File: config.mk
export PLATFORM = asap7
export DESIGN_NAME = uart_top_core
export DESIGN_NICKNAME = d
export VERILOG_FILES = /design/src/rtl/uart_top_core.sv
export SDC_FILE = /design/constraint.sdc
export NUM_CORES = 1
export LEC_CHECK = 0
export BUFFER_PORTS_ARGS = -buffer_cell BUFx4_ASAP7_75t_R
export CAP_MARGIN = 25
export CORE_ASPECT_RATIO = 0.7
export CORE_MARGIN = 1
export CORE_UTILIZATION = 24
export CORNER = BC
export CTS_CLUSTER_DIAMETER = 40
export CTS_CLUSTER_SIZE = 30
export DETAILED_ROUTE_END_ITERATION = 10
export PLACE_DENSITY_LB_ADDON = 0.3
export SLEW_MARGIN = 5
export SYNTH_ARGS = -nofsm -noshare
export SYNTH_HDL_FRONTEND = slang
export SYNTH_SLANG_ARGS = --single-unit
File: constraint.sdc
# times in ps, capacitances in fF
create_clock -name clk -period 220 [get_ports clk]
set_input_delay 22 -clock clk [delete_from_list [all_inputs] [get_ports clk]]
set_output_delay 22 -clock clk [all_outputs]
set_load 1 [all_outputs]
File: src/rtl/uart_top_core.sv
// ============================================================================
// Module   : uart_top_core
// Brief    : 8N1 UART with a 16x oversampling tick generator, a receiver, a
//            transmitter and a first-word-fall-through FIFO per direction.
// Revision : 1.0 - initial release
// ============================================================================
`default_nettype none
`timescale 1ns/1ps

module uart_top_core_fifo #(
  parameter int NB_DATA = 8,
  parameter int NB_ADDR = 4
) (
  input  logic               clk,
  input  logic               i_rst,
  input  logic               i_wr,
  input  logic [NB_DATA-1:0] i_wdata,
  input  logic               i_rd,
  output logic [NB_DATA-1:0] o_rdata,
  output logic               o_empty,
  output logic               o_full
);
  localparam int               c_DEPTH   = 2**NB_ADDR;
  localparam logic [NB_ADDR-1:0] c_PTR_ONE = {{(NB_ADDR-1){1'b0}}, 1'b1};

  logic [NB_DATA-1:0] r_mem [c_DEPTH];
  logic [NB_ADDR-1:0] r_wr_ptr;
  logic [NB_ADDR-1:0] r_rd_ptr;
  logic               r_empty;
  logic               r_full;
  logic               w_do_wr;
  logic               w_do_rd;
  logic [NB_ADDR-1:0] w_wr_ptr_nxt;
  logic [NB_ADDR-1:0] w_rd_ptr_nxt;

  // A write into a full FIFO is only honoured when a read frees a slot in the same cycle
  assign w_do_wr      = i_wr & (~r_full | i_rd);
  assign w_do_rd      = i_rd & ~r_empty;
  assign w_wr_ptr_nxt = r_wr_ptr + c_PTR_ONE;
  assign w_rd_ptr_nxt = r_rd_ptr + c_PTR_ONE;

  // Storage array, cleared on reset so the head reads zero
  always_ff @(posedge clk or negedge i_rst) begin
    if (!i_rst) begin
      for (int i = 0; i < c_DEPTH; i++) r_mem[i] <= '0;
    end else if (w_do_wr) begin
      r_mem[r_wr_ptr] <= i_wdata;
    end
  end

  // Pointers and registered occupancy flags
  always_ff @(posedge clk or negedge i_rst) begin
    if (!i_rst) begin
      r_wr_ptr <= '0;
      r_rd_ptr <= '0;
      r_empty  <= 1'b1;
      r_full   <= 1'b0;
    end else begin
      if (w_do_wr) r_wr_ptr <= w_wr_ptr_nxt;
      if (w_do_rd) r_rd_ptr <= w_rd_ptr_nxt;
      if (w_do_wr && !w_do_rd) begin
        r_empty <= 1'b0;
        r_full  <= (w_wr_ptr_nxt == r_rd_ptr);
      end else if (w_do_rd && !w_do_wr) begin
        r_full  <= 1'b0;
        r_empty <= (w_rd_ptr_nxt == r_wr_ptr);
      end
    end
  end

  assign o_rdata = r_mem[r_rd_ptr];
  assign o_empty = r_empty;
  assign o_full  = r_full;
endmodule

module uart_top_core #(
  parameter int NB_COUNTER   = 9,
  parameter int NB_DATA      = 8,
  parameter int NB_FIFO_ADDR = 4
) (
  input  logic                  clk,
  input  logic                  i_rst,
  input  logic                  i_rx,
  input  logic [NB_COUNTER-1:0] i_tick_cmp,
  input  logic                  i_wr,
  input  logic [NB_DATA-1:0]    i_wdata,
  input  logic                  i_tx_start,
  input  logic                  i_rd,
  output logic                  o_tx,
  output logic                  o_tx_done,
  output logic                  o_tx_empty,
  output logic                  o_tx_full,
  output logic [NB_DATA-1:0]    o_rdata,
  output logic                  o_rx_done,
  output logic                  o_rx_empty,
  output logic                  o_rx_full
);
  localparam int                    c_NB_BITCNT = (NB_DATA > 1) ? $clog2(NB_DATA) : 1;
  localparam logic [c_NB_BITCNT-1:0] c_LAST_BIT  = c_NB_BITCNT'(NB_DATA - 1);
  localparam logic [c_NB_BITCNT-1:0] c_BIT_ONE   = {{(c_NB_BITCNT-1){1'b0}}, 1'b1};
  localparam logic [NB_COUNTER-1:0]  c_CNT_ONE   = {{(NB_COUNTER-1){1'b0}}, 1'b1};

  typedef enum logic [1:0] {
    S_IDLE  = 2'd0,
    S_START = 2'd1,
    S_DATA  = 2'd2,
    S_STOP  = 2'd3
  } t_state;

  // ---------------- oversample tick generator ----------------
  logic [NB_COUNTER-1:0] r_tick_cnt;
  logic                  w_tick;

  assign w_tick = (r_tick_cnt == (i_tick_cmp - c_CNT_ONE));

  // Free-running divider, one tick every i_tick_cmp clocks
  always_ff @(posedge clk or negedge i_rst) begin
    if (!i_rst)      r_tick_cnt <= '0;
    else if (w_tick) r_tick_cnt <= '0;
    else             r_tick_cnt <= r_tick_cnt + c_CNT_ONE;
  end

  // ---------------- receiver ----------------
  logic                   r_rx_meta;
  logic                   r_rx_sync;
  t_state                 r_rx_state;
  logic [3:0]             r_rx_s;
  logic [c_NB_BITCNT-1:0] r_rx_n;
  logic [NB_DATA-1:0]     r_rx_shift;
  logic                   r_rx_done;

  // Two-flop synchroniser on the asynchronous serial input, idles high
  always_ff @(posedge clk or negedge i_rst) begin
    if (!i_rst) begin
      r_rx_meta <= 1'b1;
      r_rx_sync <= 1'b1;
    end else begin
      r_rx_meta <= i_rx;
      r_rx_sync <= r_rx_meta;
    end
  end

  // Receive FSM: centre on the start bit, then sample every 16 ticks
  always_ff @(posedge clk or negedge i_rst) begin
    if (!i_rst) begin
      r_rx_state <= S_IDLE;
      r_rx_s     <= '0;
      r_rx_n     <= '0;
      r_rx_shift <= '0;
      r_rx_done  <= 1'b0;
    end else begin
      r_rx_done <= 1'b0;
      case (r_rx_state)
        S_IDLE: begin
          if (!r_rx_sync) begin
            r_rx_state <= S_START;
            r_rx_s     <= '0;
          end
        end
        S_START: begin
          if (w_tick) begin
            if (r_rx_s == 4'd7) begin
              if (!r_rx_sync) begin
                r_rx_state <= S_DATA;
                r_rx_s     <= '0;
                r_rx_n     <= '0;
              end else begin
                r_rx_state <= S_IDLE;   // low pulse too short: treat as a glitch
              end
            end else begin
              r_rx_s <= r_rx_s + 4'd1;
            end
          end
        end
        S_DATA: begin
          if (w_tick) begin
            if (r_rx_s == 4'd15) begin
              r_rx_s     <= '0;
              r_rx_shift <= {r_rx_sync, r_rx_shift[NB_DATA-1:1]};
              if (r_rx_n == c_LAST_BIT) r_rx_state <= S_STOP;
              else                      r_rx_n     <= r_rx_n + c_BIT_ONE;
            end else begin
              r_rx_s <= r_rx_s + 4'd1;
            end
          end
        end
        S_STOP: begin
          if (w_tick) begin
            if (r_rx_s == 4'd15) begin
              r_rx_state <= S_IDLE;
              r_rx_done  <= 1'b1;
            end else begin
              r_rx_s <= r_rx_s + 4'd1;
            end
          end
        end
        default: r_rx_state <= S_IDLE;
      endcase
    end
  end

  // ---------------- transmitter ----------------
  t_state                 r_tx_state;
  logic [3:0]             r_tx_s;
  logic [c_NB_BITCNT-1:0] r_tx_n;
  logic [NB_DATA-1:0]     r_tx_shift;
  logic                   r_tx;
  logic                   r_tx_done;
  logic                   w_tx_pop;
  logic                   w_tx_empty;
  logic [NB_DATA-1:0]     w_tx_head;

  assign w_tx_pop = (r_tx_state == S_IDLE) && i_tx_start && !w_tx_empty;

  // Transmit FSM with a registered serial output
  always_ff @(posedge clk or negedge i_rst) begin
    if (!i_rst) begin
      r_tx_state <= S_IDLE;
      r_tx_s     <= '0;
      r_tx_n     <= '0;
      r_tx_shift <= '0;
      r_tx       <= 1'b1;
      r_tx_done  <= 1'b0;
    end else begin
      r_tx_done <= 1'b0;
      case (r_tx_state)
        S_IDLE: begin
          if (w_tx_pop) begin
            r_tx_state <= S_START;
            r_tx_s     <= '0;
            r_tx_shift <= w_tx_head;
            r_tx       <= 1'b0;
          end
        end
        S_START: begin
          if (w_tick) begin
            if (r_tx_s == 4'd15) begin
              r_tx_state <= S_DATA;
              r_tx_s     <= '0;
              r_tx_n     <= '0;
              r_tx       <= r_tx_shift[0];
            end else begin
              r_tx_s <= r_tx_s + 4'd1;
            end
          end
        end
        S_DATA: begin
          if (w_tick) begin
            if (r_tx_s == 4'd15) begin
              r_tx_s <= '0;
              if (r_tx_n == c_LAST_BIT) begin
                r_tx_state <= S_STOP;
                r_tx       <= 1'b1;
              end else begin
                r_tx_n     <= r_tx_n + c_BIT_ONE;
                r_tx_shift <= r_tx_shift >> 1;
                r_tx       <= r_tx_shift[1];
              end
            end else begin
              r_tx_s <= r_tx_s + 4'd1;
            end
          end
        end
        S_STOP: begin
          if (w_tick) begin
            if (r_tx_s == 4'd15) begin
              r_tx_state <= S_IDLE;
              r_tx_done  <= 1'b1;
            end else begin
              r_tx_s <= r_tx_s + 4'd1;
            end
          end
        end
        default: r_tx_state <= S_IDLE;
      endcase
    end
  end

  // ---------------- FIFOs ----------------
  uart_top_core_fifo #(.NB_DATA(NB_DATA), .NB_ADDR(NB_FIFO_ADDR)) u_tx_fifo (
    .clk     (clk),
    .i_rst   (i_rst),
    .i_wr    (i_wr),
    .i_wdata (i_wdata),
    .i_rd    (w_tx_pop),
    .o_rdata (w_tx_head),
    .o_empty (w_tx_empty),
    .o_full  (o_tx_full)
  );

  uart_top_core_fifo #(.NB_DATA(NB_DATA), .NB_ADDR(NB_FIFO_ADDR)) u_rx_fifo (
    .clk     (clk),
    .i_rst   (i_rst),
    .i_wr    (r_rx_done),
    .i_wdata (r_rx_shift),
    .i_rd    (i_rd),
    .o_rdata (o_rdata),
    .o_empty (o_rx_empty),
    .o_full  (o_rx_full)
  );

  assign o_tx       = r_tx;
  assign o_tx_done  = r_tx_done;
  assign o_tx_empty = w_tx_empty;
  assign o_rx_done  = r_rx_done;
endmodule

`default_nettype wire

==> out/metrics.cfg, run 1 <==
[status]
outcome=complete, but fails checks
violations=setup timing

[drt]
num_vias=18849
dr.pass1.iters=4
wl_m2_um=2881
drt_iter0_markers=478
routed_via_density=7.403
ant_nets=0
wirelength_um=6311
m3_length_um=2790
drcViolationCount=0
wl_per_cell_um=2.479
wl_m4_um=573

[floorplan]
initial_utilization_pct=24.26
die_w_um=41.35
ioPinCount=38
dieArea_um2=1221
rows=101
core_um2=1072
die_h_um=29.54

[global_routing]
use_m3_pct=11.10
grt_busiest_layer=M2
grt_usage_pct=6.105
grt_pass1_wl_um=9520
grt_start_max_net_pins=102
use_m4_pct=1.389
overflow=0
grt_pass1_vias=16282
use_m2_pct=16.90

[timing]
tightest_slew_ps=284.9
slew_headroom_pct=10.95
max_freq_mhz=3392
whs_ps=1.791
period_minus_slack_ps=294.8
skew_ps=8.824
setup_ws_ps=-74.80
hold_viol=0
period_share_pct=134.0
setup_viol=43
slew_violations=0
grt_setup_unrepaired=yes

[final_layout]
utilization_pct=28.36
final_cell_mix=324 x DFFASRHQNx1, 324 x TIEHIx1, 201 x AO21x1
drive_above_1_share_pct=28.87
nets=2316
diodes=0
syn_to_final_growth_pct=16.89
final_area_um2=304.0

[power]
max-vdd-ir-drop_v=0.008331
swShare_pct=35.07
p_clk_share_pct=15.6
p_sw_mw=2.905
p_comb_share_pct=46.3
cellPowerDensity_nw_per_um2=27240
intPower_mw=5.377
power.leakage_nw=173.0
pwr-share-seq_pct=38.1

[placement]
place_congestion=0.5594
place_hpwl_um=4378
dp_slack_ps=-35.56
port_buffers=37
place_area_um2=292.2

[setup_path]
worst-setup-path-type=reg -> out
end_kind=output pin
arrival_ps=273
worstPathRequired_ps=198
path_max_fanout=8
start_kind=flip-flop

[clocking]
cts_tree=built
cts-root-buf=BUFx8
cts_buffers=14
cts_buffer_depth=3
htreeDepth=1
path_clk_slew_ps=20
clk_latency_ps=70
clock_sinks=324

[yosys]
yosysWarnings=1
yosysSeqAreaShare_pct=47.23
syn_avg_cell_area_um2=0.1404
syn_area_um2=260.1
synth_cells=1852
synth_cell_types=33
ys_seq_elements=324

[flow_run]
drv_cap=0

[hold_path]
min_path_type=in -> async

-- flip-flops by register name, indices dropped and copies added (netlist names), 2 cells and up --
signal,cells
u_rx_fifo.r_mem,128
u_tx_fifo.r_mem,128
r_tick_cnt,9
r_rx_shift,8
r_tx_shift,8
r_rx_s,4
r_tx_s,4
u_rx_fifo.r_rd_ptr,4
u_rx_fifo.r_wr_ptr,4
u_tx_fifo.r_rd_ptr,4
u_tx_fifo.r_wr_ptr,4
r_rx_n,3
r_tx_n,3
r_rx_state,2
r_tx_state,2
-- worst max-delay path, stage by stage, from the launching register on --
cell,delay [ps]
DFFASRHQNx1,44
BUFx6f,18
BUFx12f,16
BUFx12f,16
NAND2x1,7
OA211x2,26
OA21x2,19
AO21x1,16
AO21x2,20
BUFx6f,14
-- area by class of cell --
type	instances	area [um2]
repair buffers	237	25.63
clock buffers	14	4.053
tie cells	324	14.17
well taps	253	7.377
fillers	4751	768.0
clock inverters	2	0.4811
flip-flops and latches	324	122.8
inverters	165	7.246
multi-input cells	1227	122.2
-- Yosys cell counts --
master	count	area, um2
AO211x2	1	0.2333
OA21x2	118	12.04
OR2x2	20	1.750
AND2x2	96	8.398
XOR2x2	9	1.443
OR5x1	7	0.8165
BUFx3	9	0.7873
AOI221x1	2	0.4082
BUFx2	125	9.113
OAI21x1	28	3.266
TIEHIx1	1	0.04374
AOI21x1	72	8.398
AND4x1	16	1.633
AND5x1	6	0.6998
NOR2x1	152	13.30
NAND2x1	184	16.10
OA211x2	105	12.25
AO32x1	2	0.2333
XNOR2x2	28	4.491
NOR3x1	2	0.3208
BUFx6f	2	0.2916
OR4x1	15	1.531
AOI22x1	1	0.1458
OR3x1	75	6.561
AO22x2	1	0.1458
AO22x1	4	0.5249
AND4x2	1	0.1166
AO21x1	203	17.76
AND3x1	71	6.211
AO221x1	6	0.8748
NAND3x1	1	0.1604
DFFASRHQNx1	324	122.8
INVx1	165	7.217
-- power by group through the flow --
stage / combinational, mW / sequential, mW / clock, mW
after global placement: 3.60 / 3.21 / 0
final: 3.83 / 3.16 / 1.29
after floorplan: 2.90 / 3.14 / 0
after CTS: 3.80 / 3.16 / 1.32
after global routing: 4.00 / 3.19 / 1.38
after detailed placement: 3.62 / 3.22 / 0
-- path summary, 6_finish.rpt --
kind	slack, ps	endpoint	start	cells after the start
max reg2reg	-22	r_rx_s[1]$_DFFE_PN0P_	r_tick_cnt[2]$_DFF_PN0_	8
max in group asynchronous	115	u_tx_fifo.r_wr_ptr[0]$_DFFE_PN0P_	i_rst	4
min in group clk	8	u_rx_fifo.o_full$_DFFE_PN0P_	i_rd	6
min reg2reg	30	r_rx_sync$_DFF_PN1_	r_rx_meta$_DFF_PN1_	1
min	2	u_rx_fifo.r_mem[80]$_DFFE_PN0P_	i_rst	4
max	-75	o_rdata[6]	u_rx_fifo.r_rd_ptr[0]$_DFFE_PN0P_	9
-- logic make-up after synthesis --
logic type / share of synthesized area [%]
AOI/OAI and AO/OA: 21.64
xor gates and xnor gates: 2.282
buffers and inverters: 6.694
DFF: 47.23
other: 0.01682
and+or+nand+nor: 22.14
-- metrics by stage --
| step | std cells | total power, mW | TNS, ps |
|---|---|---|---|
| final | 2546 | 8.282 | -1081 |
| after floorplan | 2175 | 6.037 | -480.8 |
| after global routing | 2546 | 8.561 | -1433 |
| after CTS | 2544 | 8.282 | -1181 |
| after detailed placement | 2480 | 6.834 | -957.1 |
| after global placement | 2480 | 6.814 | -911.8 |
-- routing by layer --
layer  part of all wire (%)  vias to the layer above
M7                        0                        -
M6                        0                        0
M5                      1.0                        0
M4                      9.1                       56
M3                       44                      979
M2                       46                    11076
M1                        -                     6738
-- timing repair --
item,4_1_cts,5_1_grt
endpoints found under the setup margin,45,74
pin swaps,41,24
gates cloned,8,1
hold endpoints to repair,461,0
resized for setup,49,17
hold buffers,28,0
setup buffers,12,2
Power figures use the tool's default switching activity.
==> inputs of run 2 (changes only) <==
Clock period 220 ps to 340 ps, I/O delays scaled along.
==> run 2 against run 1 <==
Compared with the run above:
- the run now ends clean
- hold slack better by 6.1 ps
- via count is 4.4% lower
- die area stayed put
- routed wire length is 3.4% lower
- sequential power is 35% lower
- register-to-register slack better by 84 ps
- global-route usage is 0.22 points lower
- design area is 6.2% lower
- critical path type unchanged
- largest power group unchanged
==> out/metrics.cfg, run 2 (synthesis results as in run 1) <==
[clocking]
cts_tree=built
htreeDepth=1  ; unchanged
cts_buffer_depth=3  ; unchanged
clk_latency_ps=68  ; -2 ps
path_clk_slew_ps=29  ; +9 ps
cts_buffers=14  ; unchanged
cts-root-buf=BUFx8
clock_sinks=324  ; unchanged

[drt]
ant_nets=0  ; unchanged
num_vias=18029  ; -4.4%
drcViolationCount=0  ; unchanged
drt_iter0_markers=306  ; -36%
m3_length_um=2729  ; -2.2%
dr.pass1.iters=3  ; -1
routed_via_density=7.500  ; +1.3%
wirelength_um=6095  ; -3.4%
wl_m2_um=2817  ; -2.2%
wl_per_cell_um=2.535  ; +2.3%
wl_m4_um=478  ; -17%

[global_routing]
grt_pass1_wl_um=9169  ; -3.7%
grt_pass1_vias=15608  ; -4.1%
overflow=0  ; unchanged
grt_usage_pct=5.888  ; -0.22 points
grt_start_max_net_pins=59  ; -42%

[setup_path]
end_kind=output pin
start_kind=flip-flop
worstPathRequired_ps=306  ; +108 ps
arrival_ps=299  ; +26 ps
path_max_fanout=25  ; +17
worstRegToRegCells=8  ; unchanged
worst-setup-path-type=reg -> out

[floorplan]
die_h_um=29.54  ; unchanged
core_um2=1072  ; unchanged
ioPinCount=38  ; unchanged
initial_utilization_pct=24.26  ; unchanged
dieArea_um2=1221  ; unchanged
die_w_um=41.35  ; unchanged
rows=101  ; unchanged

[power]
p_clk_share_pct=16.7  ; +1.1 points
cellPowerDensity_nw_per_um2=17710  ; -35%
p_sw_mw=1.777  ; -39%
p_comb_share_pct=42.5  ; -3.8 points
pwr-share-seq_pct=40.8  ; +2.7 points
intPower_mw=3.273  ; -39%
max-vdd-ir-drop_v=0.004723  ; -43%
power.leakage_nw=151.4  ; -13%
swShare_pct=35.19  ; +0.12 points

[timing]
max_freq_mhz=3006
slew_headroom_pct=19.81  ; +8.9 points
period_minus_slack_ps=332.7
period_share_pct=97.84
whs_ps=7.883  ; +6.092 ps
hold_viol=0  ; unchanged
skew_ps=7.756  ; -1.068 ps
grt_setup_unrepaired=yes
setup_viol=0  ; -100%
slew_violations=0  ; unchanged
tightest_slew_ps=256.6  ; -28.33 ps

[status]
outcome=finished clean

[placement]
place_area_um2=278.9  ; -4.6%
place_hpwl_um=4173  ; -4.7%
port_buffers=37  ; unchanged
place_congestion=0.5507  ; -1.6%

[hold_path]
holdPathStages=3
min_path_type=in -> reg

[flow_run]
drv_cap=0  ; unchanged

[final_layout]
syn_to_final_growth_pct=9.648
final_area_um2=285.2  ; -6.2%
diodes=0  ; unchanged
final_cell_mix=324 x DFFASRHQNx1, 324 x TIEHIx1, 203 x AO21x1
reg_top3=u_rx_fifo.r_mem (128), u_tx_fifo.r_mem (128), r_tick_cnt (9)
nets=2174  ; -6.1%
drive_above_1_share_pct=22.87  ; -6.0 points
utilization_pct=26.60  ; -1.8 points

-- run 2: cell types whose count changed in the layout (fill, tap and decap cells not counted), sizes merged --
cell	delta
BUF	-140
CKINVDC	-1
OA21	-1
-- run 2: layer usage --
metal | vias up | part of all wire (%) | global-route usage [%]
M7 | - | 0 | 0
M1 | 6453 | - | -
M5 | 0 | 1.1 | 0.5799
M6 | 0 | 0 | 0
M4 | 56 | 7.8 | 1.180
M2 | 10638 | 46 | 16.22
M3 | 882 | 45 | 10.86
-- run 2: layout make-up --
type                    count  area [um2]
multi-input cells        1226       119.8
well taps                 253       7.377
clock inverters             1      0.1021
repair buffers             96       9.287
inverters                 165       7.232
clock buffers              15       4.374
fillers                  4708       786.9
flip-flops and latches    324       122.8
tie cells                 324       14.17
-- run 2: path summary, 6_finish.rpt --
path | startpoint | to | slack [ps]
setup / recovery | u_rx_fifo.r_rd_ptr[0]$_DFFE_PN0P_ | o_rdata[6] | 7
hold / removal | i_wdata[6] | u_tx_fifo.r_mem[118]$_DFFE_PN0P_ | 8
setup reg to reg | r_tick_cnt[6]$_DFF_PN0_ | r_rx_shift[6]$_DFFE_PN0P_ | 62
hold reg to reg | r_rx_meta$_DFF_PN1_ | r_rx_sync$_DFF_PN1_ | 31
max in group asynchronous | i_rst | u_rx_fifo.r_mem[63]$_DFFE_PN0P_ | 212
min in group asynchronous | i_rst | u_rx_fifo.o_empty$_DFFE_PN1P_ | 12
-- run 2: timing repair --
action	CTS	global route
hold buffers	21	0
hold endpoints to repair	200	0
endpoints found under the setup margin	3	7
setup buffers	1	1
resized for setup	1	4
pin swaps	0	0
-- run 2: stage by stage --
| step | instances | setup slack [ps] | power, mW | setup TNS, ps |
|---|---|---|---|---|
| 6_report | 2404 | 7.346 | 5.050 | 0 |
| 3_5_place_dp | 2365 | 52.44 | 4.222 | 0 |
| 4_1_cts | 2403 | 1.182 | 5.071 | 0 |
| 5_1_grt | 2404 | -2.946 | 5.230 | -2.946 |
| 2_1_floorplan | 2175 | 99.92 | 3.887 | 0 |
| 3_3_place_gp | 2365 | 54.66 | 4.206 | 0 |
-- run 2: worst max-delay path, cell delays in order (launching register included) --
cell and delay [ps]:
DFFASRHQNx1 55, BUFx6f 23, BUFx6f 21, NAND2x1 8
OA211x2 28, OR3x1 22, AND3x1 14, AO21x1 21
BUFx4 22
-- run 2: power groups by stage --
stage               registers, mW  logic (mW)  clock network (mW)
floorplan                    2.03        1.86                   0
global placement             2.09        2.11                   0
detailed placement           2.10        2.13                   0
CTS                          2.06        2.14               0.864
global route                 2.08        2.25               0.899
finish                       2.06        2.14               0.844
==> inputs of run 3 (changes only) <==
Settings changed: CORE_UTILIZATION 24 to 65, SYNTH_HIERARCHICAL from default to 1, SYNTH_MINIMUM_KEEP_SIZE from default to 0.
==> run 3 against run 2 <==
Compared with the run above:
- design area fell by 2.8%
- routed wire length fell by 15%
- synthesized cell count fell by 3.2%
- total power fell by 44%
- fmax fell by 1.2%
- sequential cell count did not move
- critical path depth fell by 1
- largest power group is now registers
==> out/metrics.cfg, run 3 <==
[status]
outcome=finished clean

[timing]
tightest_slew_ps=292.1  ; +35.44 ps
slew_violations=0  ; unchanged
skew_ps=7.904  ; +0.1479 ps
finalSetupTns_ps=0  ; unchanged
hold_viol=0  ; unchanged
slew_headroom_pct=8.730  ; -11 points
max_freq_mhz=2969  ; -1.2%
whs_ps=4.721  ; -3.162 ps
period_share_pct=99.06  ; +1.2 points
period_minus_slack_ps=336.8  ; +4.142 ps
setup_viol=0  ; unchanged
grt_setup_unrepaired=no

[drt]
routed_via_density=8.039  ; +7.2%
num_vias=17733  ; -1.6%
drt_iter0_markers=574  ; +88%
drcViolationCount=0  ; unchanged
wl_per_cell_um=2.358  ; -7.0%
dr.pass1.iters=4  ; +1
wirelength_um=5201  ; -15%
ant_nets=0  ; unchanged

[placement]
dp.cells=2172  ; -8.2%
place_area_um2=271.3  ; -2.7%
place_congestion=0.6034  ; +9.6%
place_hpwl_um=3459  ; -17%
port_buffers=37  ; unchanged

[setup_path]
worst-setup-path-type=reg -> out
slowest_stage=DFFASRHQNx1
path_max_fanout=70  ; +180%
critical-path-max-stage-delay_ps=50  ; -5 ps
path_delay_family=buffers and inverters
end_kind=output pin
worstRegToRegCells=9  ; +1
worstPathCellList=BUFx5, AND2x2, AO21x1, AO22x1, NOR2x1, AO21x1, BUFx4
worstPathRequired_ps=306  ; about the same
path_buf_inv=2  ; -1
arrival_ps=303  ; +4 ps
start_kind=flip-flop
worst-path-stages=7  ; -1
cp_common_cell=AO21x1

[yosys]
synth_top_area_share_pct=47.38  ; +0.16 points
synth_cells=1792  ; -3.2%
syn_area_um2=259.2  ; -0.33%
synth-main-ff-cell=DFFASRHQNx1
yosysSeqAreaShare_pct=47.38  ; +0.16 points
synth_common_cells=324 x DFFASRHQNx1, 273 x AO21x1, 182 x NAND2x1
ys_seq_elements=324  ; unchanged
yosysWarnings=34  ; +33
ys_top_cells_by_area=DFFASRHQNx1 47%, AO21x1 9.2%, NAND2x1 6.1%
synth_cell_types=49  ; +48%
async_flop_share_pct=100.0  ; unchanged
synth_most_common_cell=DFFASRHQNx1
synth_top_area_cell=DFFASRHQNx1
syn_avg_cell_area_um2=0.1447  ; +3.0%

[floorplan]
initial_utilization_pct=66.09  ; +42 points
ioPinCount=38  ; unchanged
die_w_um=25.87  ; -37%
dieArea_um2=483.9  ; -60%
die_h_um=18.71  ; -37%
rows=61  ; -40%
core_um2=392.2  ; -63%

[clocking]
path_clk_slew_ps=17  ; -12 ps
clock_sinks=324  ; unchanged
clk_latency_ps=67  ; about the same
cts_tree=built
htreeDepth=1  ; unchanged
cts-root-buf=BUFx8
cts_buffers=14  ; unchanged
cts_buffer_depth=3  ; unchanged

[hold_path]
min_path_type=in -> reg
holdPathStages=4  ; +1

[final_layout]
diodes=0  ; unchanged
fillers=1922  ; -59%
final_area_um2=277.3  ; -2.8%
final_cell_mix=324 x DFFASRHQNx1, 324 x TIEHIx1, 273 x AO21x1
reg_top3=u_rx_fifo/r_mem (128), u_tx_fifo/r_mem (128), r_tick_cnt (9)
drive_above_1_share_pct=23.66  ; +0.78 points
nets=2107  ; -3.1%
finalNonFillerCells=2206  ; -8.2%
syn_to_final_growth_pct=6.957

[power]
power.leakage_nw=166.7  ; +10%
power.total_mw=2.844  ; -44%
intPower_mw=1.906  ; -42%
max-vdd-ir-drop_v=0.007410  ; +57%
pwr-share-seq_pct=43.9  ; +3.1 points
p_clk_share_pct=29.0  ; +12 points
cellPowerDensity_nw_per_um2=10260  ; -42%
p_comb_share_pct=27.0  ; -15 points
swShare_pct=32.99  ; -2.2 points
p_sw_mw=0.9383  ; -47%

[global_routing]
grt_start_max_net_pins=118  ; +100%
grt_usage_pct=12.86  ; +7.0 points
overflow=0  ; unchanged
grt_pass1_wl_um=8151  ; -11%
grt_pass1_vias=15562  ; -0.29%

[flow_run]
drv_cap=0  ; unchanged

==> run 3: path summary, 6_finish.rpt <==
check	from	to	slack, ps
max in group asynchronous	i_rst	u_rx_fifo/r_mem[53]$_DFFE_PN0P_	183
worst max-delay path	u_rx_fifo/r_rd_ptr[0]$_DFFE_PN0P_	o_rdata[3]	3
worst min register to register	r_rx_meta$_DFF_PN1_	r_rx_sync$_DFF_PN1_	32
worst max register to register	u_tx_fifo/o_empty$_DFFE_PN1P_	u_tx_fifo/r_mem[94]$_DFFE_PN0P_	47
worst min-delay path	i_rd	u_rx_fifo/o_full$_DFFE_PN0P_	5
min in group asynchronous	i_rst	r_tx_s[3]$_DFFE_PN0P_	7
==> run 3: cell type report <==
type                    instances  area (um2)  area share, %
well taps                     122       3.558          1.283
flip-flops and latches        324       122.8          44.30
multi-input cells            1221       119.3          43.03
repair buffers                 83       7.815          2.819
inverters                     116       5.118          1.846
tie cells                     324       14.17          5.112
clock buffers                  15       4.374          1.578
clock inverters                 1      0.1021        0.03681
==> run 3: metrics by stage <==
| step | utilization, % | worst slack [ps] |
|---|---|---|
| final | 70.69 | 3.203 |
| after global routing | 70.69 | 2.864 |
| after CTS | 70.66 | 2.235 |
| after detailed placement | 69.16 | 51.61 |
| after global placement | 69.16 | 55.94 |
| after floorplan | - | 65.49 |
==> run 3: timing repair <==
item / CTS / global route
setup buffers: 2 / 0
endpoints found under the hold margin: 132 / 13
endpoints found under the setup margin: 2 / 8
hold buffers: 15 / 1
gates resized for setup: 1 / 4
==> run 3: kinds of logic (layout without fill, tap and decap cells) <==
logic type,count (synthesis),in the layout,share of synthesized area (%)
simple gates,628,628,21.88
compound gates,555,555,21.76
flops,324,324,47.38
buf+inv,244,215,6.570
xor+xnor,38,38,2.357
other cells,3,324,0.05062
==> run 3: layer usage <==
metal	global-route usage [%]	up-vias	part of all wire [%]	wire length (um)
M3	24.47	1602	46	2414
M5	1.324	2	1.5	78
M1	-	6288	-	-
M4	3.921	82	17	885
M2	33.97	9759	35	1822
M6	0	0	0	0
M7	0	-	0	0
==> run 3: power groups by stage <==
| stage | clock [mW] | combinational (mW) | sequential [mW] |
|---|---|---|---|
| 6_report | 0.826 | 0.769 | 1.25 |
| 5_1_grt | 0.861 | 0.797 | 1.25 |
| 4_1_cts | 0.826 | 0.762 | 1.25 |
| 3_5_place_dp | 0 | 0.737 | 1.29 |
| 3_3_place_gp | 0 | 0.731 | 1.29 |
| 2_1_floorplan | 0 | 0.619 | 1.26 |
==> run 3: tightest hold or removal path, stage by stage <==
cell and delay, ps:
BUFx2 10, BUFx4 18, AO21x1 14, OAI21x1 5
